<file path="config.mk">
export PLATFORM = asap7
export DESIGN_NAME = mips_multicycle_controller
export DESIGN_NICKNAME = d
export VERILOG_FILES = /design/src/rtl/mips_multicycle_controller.sv
export SDC_FILE = /design/constraint.sdc
export NUM_CORES = 1
export LEC_CHECK = 0
export BUFFER_PORTS_ARGS = -buffer_cell BUFx2_ASAP7_75t_R
export CAP_MARGIN = 10
export CORE_UTILIZATION = 55
export CORNER = BC
export CTS_CLUSTER_SIZE = 14
export DETAILED_ROUTE_END_ITERATION = 16
export GPL_TIMING_DRIVEN = 0
export PLACE_DENSITY = 0.81
export REMOVE_ABC_BUFFERS = 1
export SYNTH_ARGS = -nofsm -noshare
export SYNTH_HDL_FRONTEND = slang
export SYNTH_SLANG_ARGS = --single-unit
</file>
<file path="constraint.sdc">
# times in ps, capacitances in fF
create_clock -name clk -period 440 [get_ports clk]
set_input_delay 88 -clock clk [delete_from_list [all_inputs] [get_ports clk]]
set_output_delay 88 -clock clk [all_outputs]
set_load 3 [all_outputs]
</file>
<file path="src/rtl/mips_multicycle_controller.sv">
// Purpose : multi-cycle control FSM for the shared-ALU, single-memory-port MIPS datapath.
// Latency : zero-wait R/I-type 4 cycles, lw 5, sw 4, beq/bne/j/jal 3; +1 cycle per memReady stall.
// Backpressure: FETCH/MEMRD/MEMWR hold their outputs until memReady; abort to FETCH after MEM_WAIT_MAX stalls.
//
// Ports: clk/rst (async active-low); opCode/functionCode from IR; zeroFlag from ALU; memReady from memory.
//        Datapath selects (IorD, pcSrc, ALUSrcA/B, ALUOperation, regDst, memToReg) and enables
//        (memRead, memWrite, IRWrite, pcWrite, regWrite); status pulses instrDone/busErr/illegalOp;
//        instrCount = retired instructions (wraps).
module mips_multicycle_controller #(
    parameter int MEM_WAIT_MAX = 15,
    parameter int CNT_W        = 32
) (
    input  logic             clk,
    input  logic             rst,
    input  logic [5:0]       opCode,
    input  logic [5:0]       functionCode,
    input  logic             zeroFlag,
    input  logic             memReady,
    output logic             IorD,
    output logic             memRead,
    output logic             memWrite,
    output logic             IRWrite,
    output logic             pcWrite,
    output logic [1:0]       pcSrc,
    output logic             ALUSrcA,
    output logic [1:0]       ALUSrcB,
    output logic [2:0]       ALUOperation,
    output logic             regWrite,
    output logic [1:0]       regDst,
    output logic [1:0]       memToReg,
    output logic             instrDone,
    output logic             busErr,
    output logic             illegalOp,
    output logic [CNT_W-1:0] instrCount
);

    localparam logic [5:0] OP_RTYPE = 6'b000000;
    localparam logic [5:0] OP_ADDI  = 6'b001000;
    localparam logic [5:0] OP_ANDI  = 6'b001100;
    localparam logic [5:0] OP_LW    = 6'b100011;
    localparam logic [5:0] OP_SW    = 6'b101011;
    localparam logic [5:0] OP_BEQ   = 6'b000100;
    localparam logic [5:0] OP_BNE   = 6'b000101;
    localparam logic [5:0] OP_J     = 6'b000010;
    localparam logic [5:0] OP_JAL   = 6'b000011;

    localparam logic [2:0] ALU_AND = 3'b000;
    localparam logic [2:0] ALU_OR  = 3'b001;
    localparam logic [2:0] ALU_ADD = 3'b010;
    localparam logic [2:0] ALU_SUB = 3'b110;
    localparam logic [2:0] ALU_SLT = 3'b111;

    localparam logic [7:0] WAIT_MAX = 8'(MEM_WAIT_MAX);

    typedef enum logic [3:0] {
        FETCH, DECODE, EXEC_R, RWB, EXEC_I, IWB,
        MEMADDR, MEMRD, MEMWB, MEMWR, BRANCH, JUMP, JAL
    } state_t;

    state_t     state, next_state;
    logic [7:0] waitCnt;
    logic       timeout;
    logic       stall;
    logic       r_legal;
    logic [2:0] r_aluop;

    // R-type funct decode; shared by DECODE (legality) and EXEC_R (ALU op).
    always_comb begin
        r_legal = 1'b1;
        r_aluop = ALU_ADD;
        case (functionCode)
            6'b100000: r_aluop = ALU_ADD;
            6'b100010: r_aluop = ALU_SUB;
            6'b100100: r_aluop = ALU_AND;
            6'b100101: r_aluop = ALU_OR;
            6'b101010: r_aluop = ALU_SLT;
            default:   r_legal = 1'b0;
        endcase
    end

    // Only the three memory-facing states ever wait; memReady on the limit cycle still wins.
    assign timeout = (state == FETCH || state == MEMRD || state == MEMWR) &&
                     !memReady && (waitCnt == WAIT_MAX);
    assign stall   = (state == FETCH || state == MEMRD || state == MEMWR) &&
                     !memReady && !timeout;

    always_ff @(posedge clk or negedge rst) begin
        if (!rst) begin
            state      <= FETCH;
            waitCnt    <= '0;
            instrCount <= '0;
        end else begin
            state      <= next_state;
            // Any exit, including the abort back into FETCH, restarts the wait budget.
            waitCnt    <= stall ? waitCnt + 8'd1 : 8'd0;
            if (instrDone) begin
                instrCount <= instrCount + CNT_W'(1);
            end
        end
    end

    always_comb begin
        next_state   = state;
        IorD         = 1'b0;
        memRead      = 1'b0;
        memWrite     = 1'b0;
        IRWrite      = 1'b0;
        pcWrite      = 1'b0;
        pcSrc        = 2'b00;
        ALUSrcA      = 1'b0;
        ALUSrcB      = 2'b00;
        ALUOperation = ALU_ADD;
        regWrite     = 1'b0;
        regDst       = 2'b00;
        memToReg     = 2'b00;
        instrDone    = 1'b0;
        busErr       = 1'b0;
        illegalOp    = 1'b0;

        case (state)
            FETCH: begin
                memRead = 1'b1;
                ALUSrcB = 2'b01;            // PC + 4
                if (memReady) begin
                    IRWrite    = 1'b1;
                    pcWrite    = 1'b1;
                    next_state = DECODE;
                end else if (timeout) begin
                    busErr     = 1'b1;      // PC untouched, refetch same address
                    next_state = FETCH;
                end
            end
            DECODE: begin
                ALUSrcB = 2'b11;            // speculative branch target into ALUOut
                case (opCode)
                    OP_RTYPE: begin
                        if (r_legal) begin
                            next_state = EXEC_R;
                        end else begin
                            illegalOp  = 1'b1;
                            next_state = FETCH;
                        end
                    end
                    OP_ADDI, OP_ANDI: next_state = EXEC_I;
                    OP_LW, OP_SW:     next_state = MEMADDR;
                    OP_BEQ, OP_BNE:   next_state = BRANCH;
                    OP_J:             next_state = JUMP;
                    OP_JAL:           next_state = JAL;
                    default: begin
                        illegalOp  = 1'b1;
                        next_state = FETCH;
                    end
                endcase
            end
            EXEC_R: begin
                ALUSrcA      = 1'b1;
                ALUOperation = r_aluop;
                next_state   = RWB;
            end
            RWB: begin
                regWrite   = 1'b1;
                regDst     = 2'b01;
                instrDone  = 1'b1;
                next_state = FETCH;
            end
            EXEC_I: begin
                ALUSrcA      = 1'b1;
                ALUSrcB      = 2'b10;
                ALUOperation = (opCode == OP_ANDI) ? ALU_AND : ALU_ADD;
                next_state   = IWB;
            end
            IWB: begin
                regWrite   = 1'b1;
                instrDone  = 1'b1;
                next_state = FETCH;
            end
            MEMADDR: begin
                ALUSrcA    = 1'b1;
                ALUSrcB    = 2'b10;
                next_state = (opCode == OP_SW) ? MEMWR : MEMRD;
            end
            MEMRD: begin
                memRead = 1'b1;
                IorD    = 1'b1;
                if (memReady) begin
                    next_state = MEMWB;
                end else if (timeout) begin
                    busErr     = 1'b1;
                    next_state = FETCH;
                end
            end
            MEMWB: begin
                regWrite   = 1'b1;
                memToReg   = 2'b01;
                instrDone  = 1'b1;
                next_state = FETCH;
            end
            MEMWR: begin
                memWrite = 1'b1;
                IorD     = 1'b1;
                if (memReady) begin
                    instrDone  = 1'b1;
                    next_state = FETCH;
                end else if (timeout) begin
                    busErr     = 1'b1;
                    next_state = FETCH;
                end
            end
            BRANCH: begin
                ALUSrcA      = 1'b1;
                ALUOperation = ALU_SUB;
                pcSrc        = 2'b01;
                // opCode[0] distinguishes bne (000101) from beq (000100).
                pcWrite      = opCode[0] ? !zeroFlag : zeroFlag;
                instrDone    = 1'b1;
                next_state   = FETCH;
            end
            JUMP: begin
                pcWrite    = 1'b1;
                pcSrc      = 2'b10;
                instrDone  = 1'b1;
                next_state = FETCH;
            end
            JAL: begin
                // PC already holds PC+4 from FETCH, so it is the link value written to $31.
                regWrite   = 1'b1;
                regDst     = 2'b10;
                memToReg   = 2'b10;
                pcWrite    = 1'b1;
                pcSrc      = 2'b10;
                instrDone  = 1'b1;
                next_state = FETCH;
            end
            default: next_state = FETCH;
        endcase
    end

endmodule

</file>
==> results of run 1 <==
==> state kept, by name, indices dropped and copies added (netlist names) <==
name,count
instrCount,32
waitCnt,8
state,4
==> Yosys cell counts (7+ instances only) <==
| master | number | area, µm² |
|---|---|---|
| AND2x2 | 16 | 1.400 |
| AND3x1 | 15 | 1.312 |
| AND4x1 | 7 | 0.7144 |
| AO21x1 | 10 | 0.8748 |
| DFFASRHQNx1 | 44 | 16.68 |
| INVx1 | 50 | 2.187 |
| NAND2x1 | 7 | 0.6124 |
| NOR2x1 | 11 | 0.9623 |
| OAI21x1 | 9 | 1.050 |
| OR2x2 | 8 | 0.6998 |
| OR3x1 | 22 | 1.925 |
| OR4x1 | 19 | 1.939 |
| XNOR2x1 | 8 | 1.400 |
| XNOR2x2 | 20 | 3.208 |
==> area by class of cell <==
class / count / area share, %
Clock buffer: 5 / 0.7608
Tie cell: 44 / 4.017
Sequential cell: 44 / 34.81
Multi-Input combinational cell: 180 / 41.17
Timing Repair Buffer: 68 / 10.35
Clock inverter: 3 / 0.5478
Inverter: 50 / 4.565
Tap cell: 62 / 3.774
==> worst reg2reg max path, stage by stage (launching register included) <==
cell and delay [ps]:
DFFASRHQNx1 80, AND3x1 34, OR3x2 31, OR3x1 59
OR5x1 46, XNOR2x2 22
==> cell usage in the layout (no fill, tap or decap) <==
cell type and count:
AND2x2 16, AND3x1 15, AND4x1 7, AND5x1 2, AO21x1 10, AO221x1 1
AO32x1 2, AOI211x1 1, AOI21x1 1, AOI221x1 1, BUFx2 73, DFFASRHQNx1 44
INVx1 50, INVx3 1, INVx4 1, INVx5 1, NAND2x1 7, NOR2x1 11
NOR3x1 1, OA211x2 1, OA21x2 2, OA22x2 1, OAI21x1 9, OR2x2 8
OR2x4 1, OR3x1 22, OR3x2 2, OR4x1 19, OR4x2 2, OR5x1 6
TIEHIx1 44, XNOR2x1 8, XNOR2x2 20, XOR2x2 4
==> layer usage <==
metal	wire (µm)	global-route usage [%]	up-vias
M1	-	-	1115
M2	255	18.00	1543
M3	336	15.32	206
M4	74	2.645	40
M5	31	2.600	0
M6	0	0	0
M7	0	0	-
==> worst max-delay path by stage <==
stage | from | endpoint | slack [ps] | depth (start not counted)
6_report | state[3] | busErr | 113 | 5
5_1_grt | state[3] | busErr | 106 | 5
4_1_cts | state[3] | busErr | 115 | 5
3_5_place_dp | opCode[1] | illegalOp | 147 | 6
3_3_place_gp | opCode[1] | illegalOp | 147 | 6
2_1_floorplan | state[1] | instrCount[25] | 177 | 5
==> where the power goes <==
part	switching, mW	internal [mW]	leakage [nW]
logic	0.128	0.124	20.5
registers	0.0423	0.132	4.67
clock network	0.0531	0.0205	0.413
total	0.224	0.276	25.6
==> kinds of logic (layout without fill, tap and decap cells) <==
family / after synthesis / in the layout / synth area share (%)
XOR/XNOR: 32 / 32 / 13.14
AO/OA/AOI/OAI: 29 / 29 / 8.175
buffers and inverters: 63 / 126 / 8.759
AND/OR/NAND/NOR: 119 / 119 / 28.07
other: 1 / 44 / 0.1095
flip-flops: 44 / 44 / 41.75
==> flow_summary.json, run 1 <==
{
  "cts_hold_buf": 0,
  "clockBufferDepth": 2,
  "ys.flop_type": "DFFASRHQNx1",
  "ys_seq_elements": 44,
  "worst_path_max_delay_cell": "DFFASRHQNx1",
  "start_kind": "flop",
  "finalSetupViolations": 0,
  "avgSynthCellArea_um2": 0.1387,
  "status": "finished clean",
  "place_inst": 448,
  "min_to": "instrCount[31]",
  "p_per_area_nw_per_um2": 10430,
  "fin_crit_sh_pct": 74.24,
  "maxCapViolCount": 0,
  "die_y_um": 10.52,
  "place_congestion": 0.5310,
  "diodes": 0,
  "grt_overflow": 0,
  "min_path_cells": 2,
  "slowest_delay_ps": 80,
  "path_clk_slew_ps": 33,
  "clk_latency_ps": 41,
  "cts-root-buf": "BUFx2",
  "initial_utilization_pct": 56.30,
  "max_freq_mhz": 3061,
  "worstSetupPathType": "flop to primary output",
  "nNetsFinal": 409,
  "slew_headroom_pct": 54.30,
  "cp.required_ps": 352,
  "die-area_um2": 110.7,
  "drtAntennaViolNets": 0,
  "row_count": 31,
  "fin_util_pct": 67.52,
  "worstMarginPinSlew_ps": 146.3,
  "wire_per_inst_um": 1.529,
  "placed_cell_area_um2": 47.28,
  "coreArea_um2": 70.96,
  "fillers": 391,
  "drt_iter0_markers": 93,
  "path_max_fanout": 15,
  "area_growth_pct": 19.93,
  "tns_ps": 0,
  "regArea_um2": 16.68,
  "grt_max_degree": 45,
  "dr.pass1.iters": 4,
  "setup_slack_ps": 113.3,
  "hpwl_um": 537.8,
  "rr_startpoint": "state[3]",
  "skew_ps": 4.623,
  "track_usage_pct": 7.859,
  "drv_slew": 0,
  "multiInputGateArea_um2": 19.73,
  "grt_pass1_vias": 2724,
  "htree_levels": 2,
  "syn_area_um2": 39.95,
  "ir_drop_uv": 2843,
  "timing.reg2reg.setup_slack_ps": 157,
  "cts_made_buffers": 5,
  "port_buffers": 68,
  "io_pins": 69,
  "cp-end-kind": "primary output",
  "hold_ws_ps": 42.42,
  "drc": 0,
  "r2r_end": "instrCount[26]",
  "hold_class": "flop to flop",
  "clock-sinks": 44,
  "synth_cell_types": 35,
  "crit_family": "flip-flops",
  "cts_setup_buffers": 0,
  "reg2reg_depth": 5,
  "routed_wl_um": 697,
  "stdcell_area_um2": 47.91,
  "pre_cts_slack_ps": 147.4,
  "finalHoldViolCount": 0,
  "yosys_warnings": 1,
  "dr_total_vias": 2904,
  "rsz0062_at_grt": "false",
  "ctsResizeCount": 0,
  "layoutNonFillerInstCount": 456,
  "vias_per_cell": 6.368,
  "p_total_uw": 499.8,
  "period_needed_ps": 326.7,
  "cp.buffers_inverters": 2,
  "layout-drive-gt1-share_pct": 33.76,
  "postSynthCellCount": 288,
  "arrival_ps": 239,
  "grt_first_pass_wirelength_mm": 1.170,
  "seq_area_frac_synth_pct": 41.75,
  "cts_tree": "done",
  "fp.dieW_um": 10.52,
  "p_leak_nw": 25.60,
  "holdCritStartpoint": "instrCount[31]",
  "crit_chain": "INVx1 -> OR4x1 -> AOI21x1 -> AND3x1 -> BUFx2",
  "async_flop_share_pct": 100.0
}
No activity file was read; power rests on OpenSTA's default activity.
==> run 2, diff against run 1 <==
- CORE_UTILIZATION: 55 -> 50
- PLACE_DENSITY: 0.81 -> 0.78
- clock period: 440 -> 280 ps (I/O delays scaled with it)
==> run 2 against run 1 <==
Net effect: register-to-register slack got worse by 150 ps; power increased by 69%; clock skew decreased by 0.86 ps; combinational power increased by 83%; non-clock buffer count increased by 10; largest power group unchanged.
==> flow_summary.json, run 2 (synthesis gave the netlist of run 1 again) <==
{
  "skew_ps": 3.767,
  "grt_first_pass_wirelength_mm": 1.197,
  "cp-end-kind": "primary output",
  "diodes": 0,
  "coreArea_um2": 76.98,
  "top_regs": "instrCount x32, waitCnt x8, state x4",
  "htree_levels": 2,
  "cts_tree": "done",
  "cts-root-buf": "BUFx2",
  "arrival_ps": 216,
  "io_pins": 69,
  "place_congestion": 0.5244,
  "die-area_um2": 119.6,
  "pre_cts_slack_ps": 4.106,
  "hold_class": "input port to flop",
  "start_kind": "flop",
  "path_max_fanout": 7,
  "area_growth_pct": 22.99,
  "drt_iter0_markers": 93,
  "path_clk_slew_ps": 28,
  "grt_pass1_vias": 2740,
  "ir_drop_uv": 3885,
  "die_y_um": 10.94,
  "worstMarginPinSlew_ps": 146.0,
  "max_freq_mhz": 3681,
  "drtAntennaViolNets": 0,
  "p_leak_nw": 27.18,
  "dr.pass1.iters": 3,
  "largest_reg_flops": 32,
  "port_buffers": 68,
  "rsz0062_at_grt": "false",
  "m4_length_um": 78,
  "fin_util_pct": 63.83,
  "layout-drive-gt1-share_pct": 35.40,
  "track_usage_pct": 7.459,
  "regArea_um2": 16.68,
  "place_inst": 450,
  "routed_wl_um": 735,
  "mostFrequentLayoutCell": "BUFx2",
  "p_per_area_nw_per_um2": 17150,
  "reg2reg_depth": 6,
  "cts_hold_buf": 0,
  "finalHoldViolCount": 0,
  "clock-sinks": 44,
  "min_path_cells": 3,
  "drt-m2-wl_um": 265,
  "dr_total_vias": 2884,
  "row_count": 32,
  "final_cell_mix": "74 x BUFx2, 50 x INVx1, 44 x DFFASRHQNx1, 44 x TIEHIx1, 22 x OR3x1",
  "slew_headroom_pct": 54.37,
  "initial_utilization_pct": 51.89,
  "drv_slew": 0,
  "drc": 0,
  "wire_per_inst_um": 1.571,
  "cp.required_ps": 224,
  "fillers": 409,
  "hpwl_um": 560.8,
  "nNetsFinal": 419,
  "grt_overflow": 0,
  "clk_latency_ps": 40,
  "vias_per_cell": 6.162,
  "cts_setup_buffers": 7,
  "cts_made_buffers": 5,
  "fp.dieW_um": 10.94,
  "multiInputGateArea_um2": 19.73,
  "layoutNonFillerInstCount": 468,
  "fin_crit_sh_pct": 97.02,
  "maxCapViolCount": 0,
  "grt_max_degree": 45,
  "largest-register": "instrCount",
  "setup_slack_ps": 8.332,
  "ctsResizeCount": 0,
  "period_needed_ps": 271.7,
  "p_total_uw": 842.6,
  "wl_m3_um": 367,
  "clockBufferDepth": 2,
  "status": "finished clean",
  "worstSetupPathType": "flop to primary output",
  "finalSetupViolations": 0
}
## run 2: changes by cell type in the layout (fill, tap and decap cells not counted)
cell,before,now
BUFx3,0,7
BUFx12,0,1
BUFx2,73,74
BUFx6f,0,3
INVx4,1,0
INVx5,1,0
## run 2: critical path, stage by stage (launching register included)
cell and delay (ps):
DFFASRHQNx1 65, BUFx6f 23, OR2x2 18, AO21x1 20, AOI21x1 11, AND3x1 19
BUFx2 17
## run 2: where the power goes
| group | internal, mW | switching, mW | leakage (nW) |
|---|---|---|---|
| registers | 0.207 | 0.0428 | 4.67 |
| clock network | 0.0550 | 0.0756 | 0.538 |
| logic | 0.226 | 0.237 | 22.0 |
| total | 0.488 | 0.355 | 27.2 |
## run 2: path summary, 6_finish.rpt
check / end / slack [ps] / from
min: waitCnt[3] / 34 / memReady
max: busErr / 8 / state[0]
min reg2reg: instrCount[31] / 43 / instrCount[31]
max reg2reg: instrCount[25] / 11 / state[0]
min in group asynchronous: instrCount[31] / 36 / rst
max in group asynchronous: instrCount[9] / 210 / rst
## run 2: area by class of cell
cell class	count	area share (%)
clock buffer	7	1.365
tap	64	3.798
clock inverter	1	0.1484
tie	44	3.917
timing repair buffer	78	12.23
sequential	44	33.95
multi-input combinational	180	40.15
inverter	50	4.451
## run 2: per-layer routing
metal	track usage, %	vias to the layer above	share of wire [%]
M7	0	-	0
M5	2.346	0	3.3
M2	15.77	1546	36
M1	-	1133	-
M3	15.37	175	50
M6	0	0	0
M4	2.925	30	11
## run 2: stage by stage
step                setup TNS, ps  hold slack [ps]  area (µm²)
floorplan                       0            39.10       40.52
global placement                0            41.78       47.34
detailed placement              0            42.53       47.34
CTS                        -3.580            33.92       48.87
global route                    0            32.92       49.13
finish                          0            34.21       49.13
==> run 3, diff against run 2 <==
- BUFFER_PORTS_ARGS: -buffer_cell BUFx2_ASAP7_75t_R -> -buffer_cell BUFx3_ASAP7_75t_R
==> run 3 against run 2 <==
Net effect: utilization rose by 0.98 points; first-iteration DRC count fell by 9.7%; clock-buffer cell count fell by 1; sequential share of layout area fell by 0.52 points; combinational power up 5.0%; highest routed layer unchanged.
==> flow_summary.json, run 3 (synthesis gave the netlist of run 1 again) <==
{
  "nNetsFinal": 416,
  "period_needed_ps": 266.3,
  "cp.buffers_inverters": 3,
  "drtAntennaViolNets": 0,
  "status": "finished clean",
  "p_total_uw": 854.4,
  "wire_per_inst_um": 1.527,
  "cts_tree": "done",
  "cp.required_ps": 224,
  "clk_latency_ps": 41,
  "mostFrequentLayoutCell": "BUFx3",
  "largest-register": "instrCount",
  "final_cell_mix": "71 x BUFx3, 50 x INVx1, 44 x DFFASRHQNx1, 44 x TIEHIx1, 22 x OR3x1",
  "drc": 0,
  "cts-root-buf": "BUFx2",
  "tns_ps": 0,
  "seqPwrFrac_pct": 28.4,
  "path_clk_slew_ps": 30,
  "grt_pass1_vias": 2798,
  "path_common_cell": "BUFx6f",
  "ctsResizeCount": 0,
  "track_usage_pct": 7.462,
  "area_growth_pct": 24.89,
  "drv_slew": 0,
  "worst_path_max_delay_cell": "DFFASRHQNx1",
  "p_leak_nw": 29.00,
  "finalHoldViolCount": 0,
  "fin_util_pct": 64.81,
  "p_switching_uw": 357.9,
  "dr_total_vias": 2853,
  "initial_utilization_pct": 51.89,
  "layout-drive-gt1-share_pct": 34.91,
  "slowest_delay_ps": 50,
  "htree_levels": 2,
  "cts_made_buffers": 5,
  "top_regs": "instrCount x32, waitCnt x8, state x4",
  "routed_wl_um": 710,
  "slew_headroom_pct": 67.32,
  "max_freq_mhz": 3754,
  "hold_class": "input port to asynchronous set/reset pin",
  "finalSetupViolations": 0,
  "cp_num_cells": 7,
  "skew_ps": 4.091,
  "crit_chain": "BUFx6f -> BUFx6f -> OR2x2 -> AO21x1 -> AOI21x1 -> AND3x1 -> BUFx3",
  "reg2reg_depth": 5,
  "start_kind": "flop",
  "maxCapViolCount": 0,
  "crit_family": "flip-flops",
  "path_max_fanout": 8,
  "clock-sinks": 44,
  "dr.pass1.iters": 4,
  "grt_overflow": 0,
  "diodes": 0,
  "vias_per_cell": 6.135,
  "ir_drop_uv": 4253,
  "coreArea_um2": 76.98,
  "worstSetupPathType": "flop to primary output",
  "fp.dieW_um": 10.94,
  "hold_ws_ps": 24.38,
  "place_congestion": 0.5320,
  "clkPwrFrac_pct": 14.8,
  "cp-end-kind": "primary output",
  "die_y_um": 10.94,
  "worstMarginPinSlew_ps": 104.6,
  "drt_iter0_markers": 84,
  "port_buffers": 68,
  "grt_first_pass_wirelength_mm": 1.206,
  "p_per_area_nw_per_um2": 17120,
  "clockBufferDepth": 2,
  "rsz0062_at_grt": "false",
  "combPwrFrac_pct": 56.8,
  "hpwl_um": 543.5,
  "grt_max_degree": 45,
  "die-area_um2": 119.6,
  "io_pins": 69,
  "arrival_ps": 210,
  "fin_crit_sh_pct": 95.12,
  "row_count": 32,
  "power_switching_share_pct": 41.89,
  "largest_reg_flops": 32,
  "internal-power_uw": 496.4
}
[run 3: power by group through the flow]
stage / clock, mW / sequential (mW) / combinational, mW
CTS: 0.129 / 0.242 / 0.487
floorplan: 0 / 0.269 / 0.302
global placement: 0 / 0.278 / 0.420
detailed placement: 0 / 0.279 / 0.422
global route: 0.135 / 0.245 / 0.505
finish: 0.127 / 0.242 / 0.485
[run 3: path summary, 6_finish.rpt]
kind	startpoint	to	slack [ps]
hold / removal	rst	waitCnt[7]	24
setup / recovery	state[0]	busErr	14
max in group asynchronous	rst	instrCount[18]	231
setup reg to reg	instrCount[4]	instrCount[26]	17
hold reg to reg	instrCount[31]	instrCount[31]	43
min in group clk	memReady	waitCnt[3]	31
[run 3: metrics by stage]
stage               cell area [µm²]  worst slack, ps  instances
floorplan                     40.52            17.43        318
global placement              48.33            4.691        450
detailed placement            48.33            3.678        450
CTS                           49.89            15.09        465
global route                  49.89            6.267        465
finish                        49.89            13.65        465
[run 3: per-layer routing]
layer | routed length (µm) | global-route usage (%)
M7 | 0 | 0
M6 | 0 | 0
M5 | 20 | 2.139
M4 | 66 | 2.825
M3 | 356 | 15.32
M2 | 267 | 16.11
[run 3: layout make-up]
type | instances | area (µm²)
clock inverter | 2 | 0.1750
timing repair buffer | 75 | 6.794
tie | 44 | 1.925
tap | 64 | 1.866
multi-input combinational | 180 | 19.73
fill | 440 | 27.09
inverter | 50 | 2.187
clock buffer | 6 | 0.5395
sequential | 44 | 16.68
[run 3: repair_timing]
action / 4_1_cts / 5_1_grt
setup endpoints to repair: 5 / 0
hold buffers: 0 / 0
setup buffers: 7 / 0
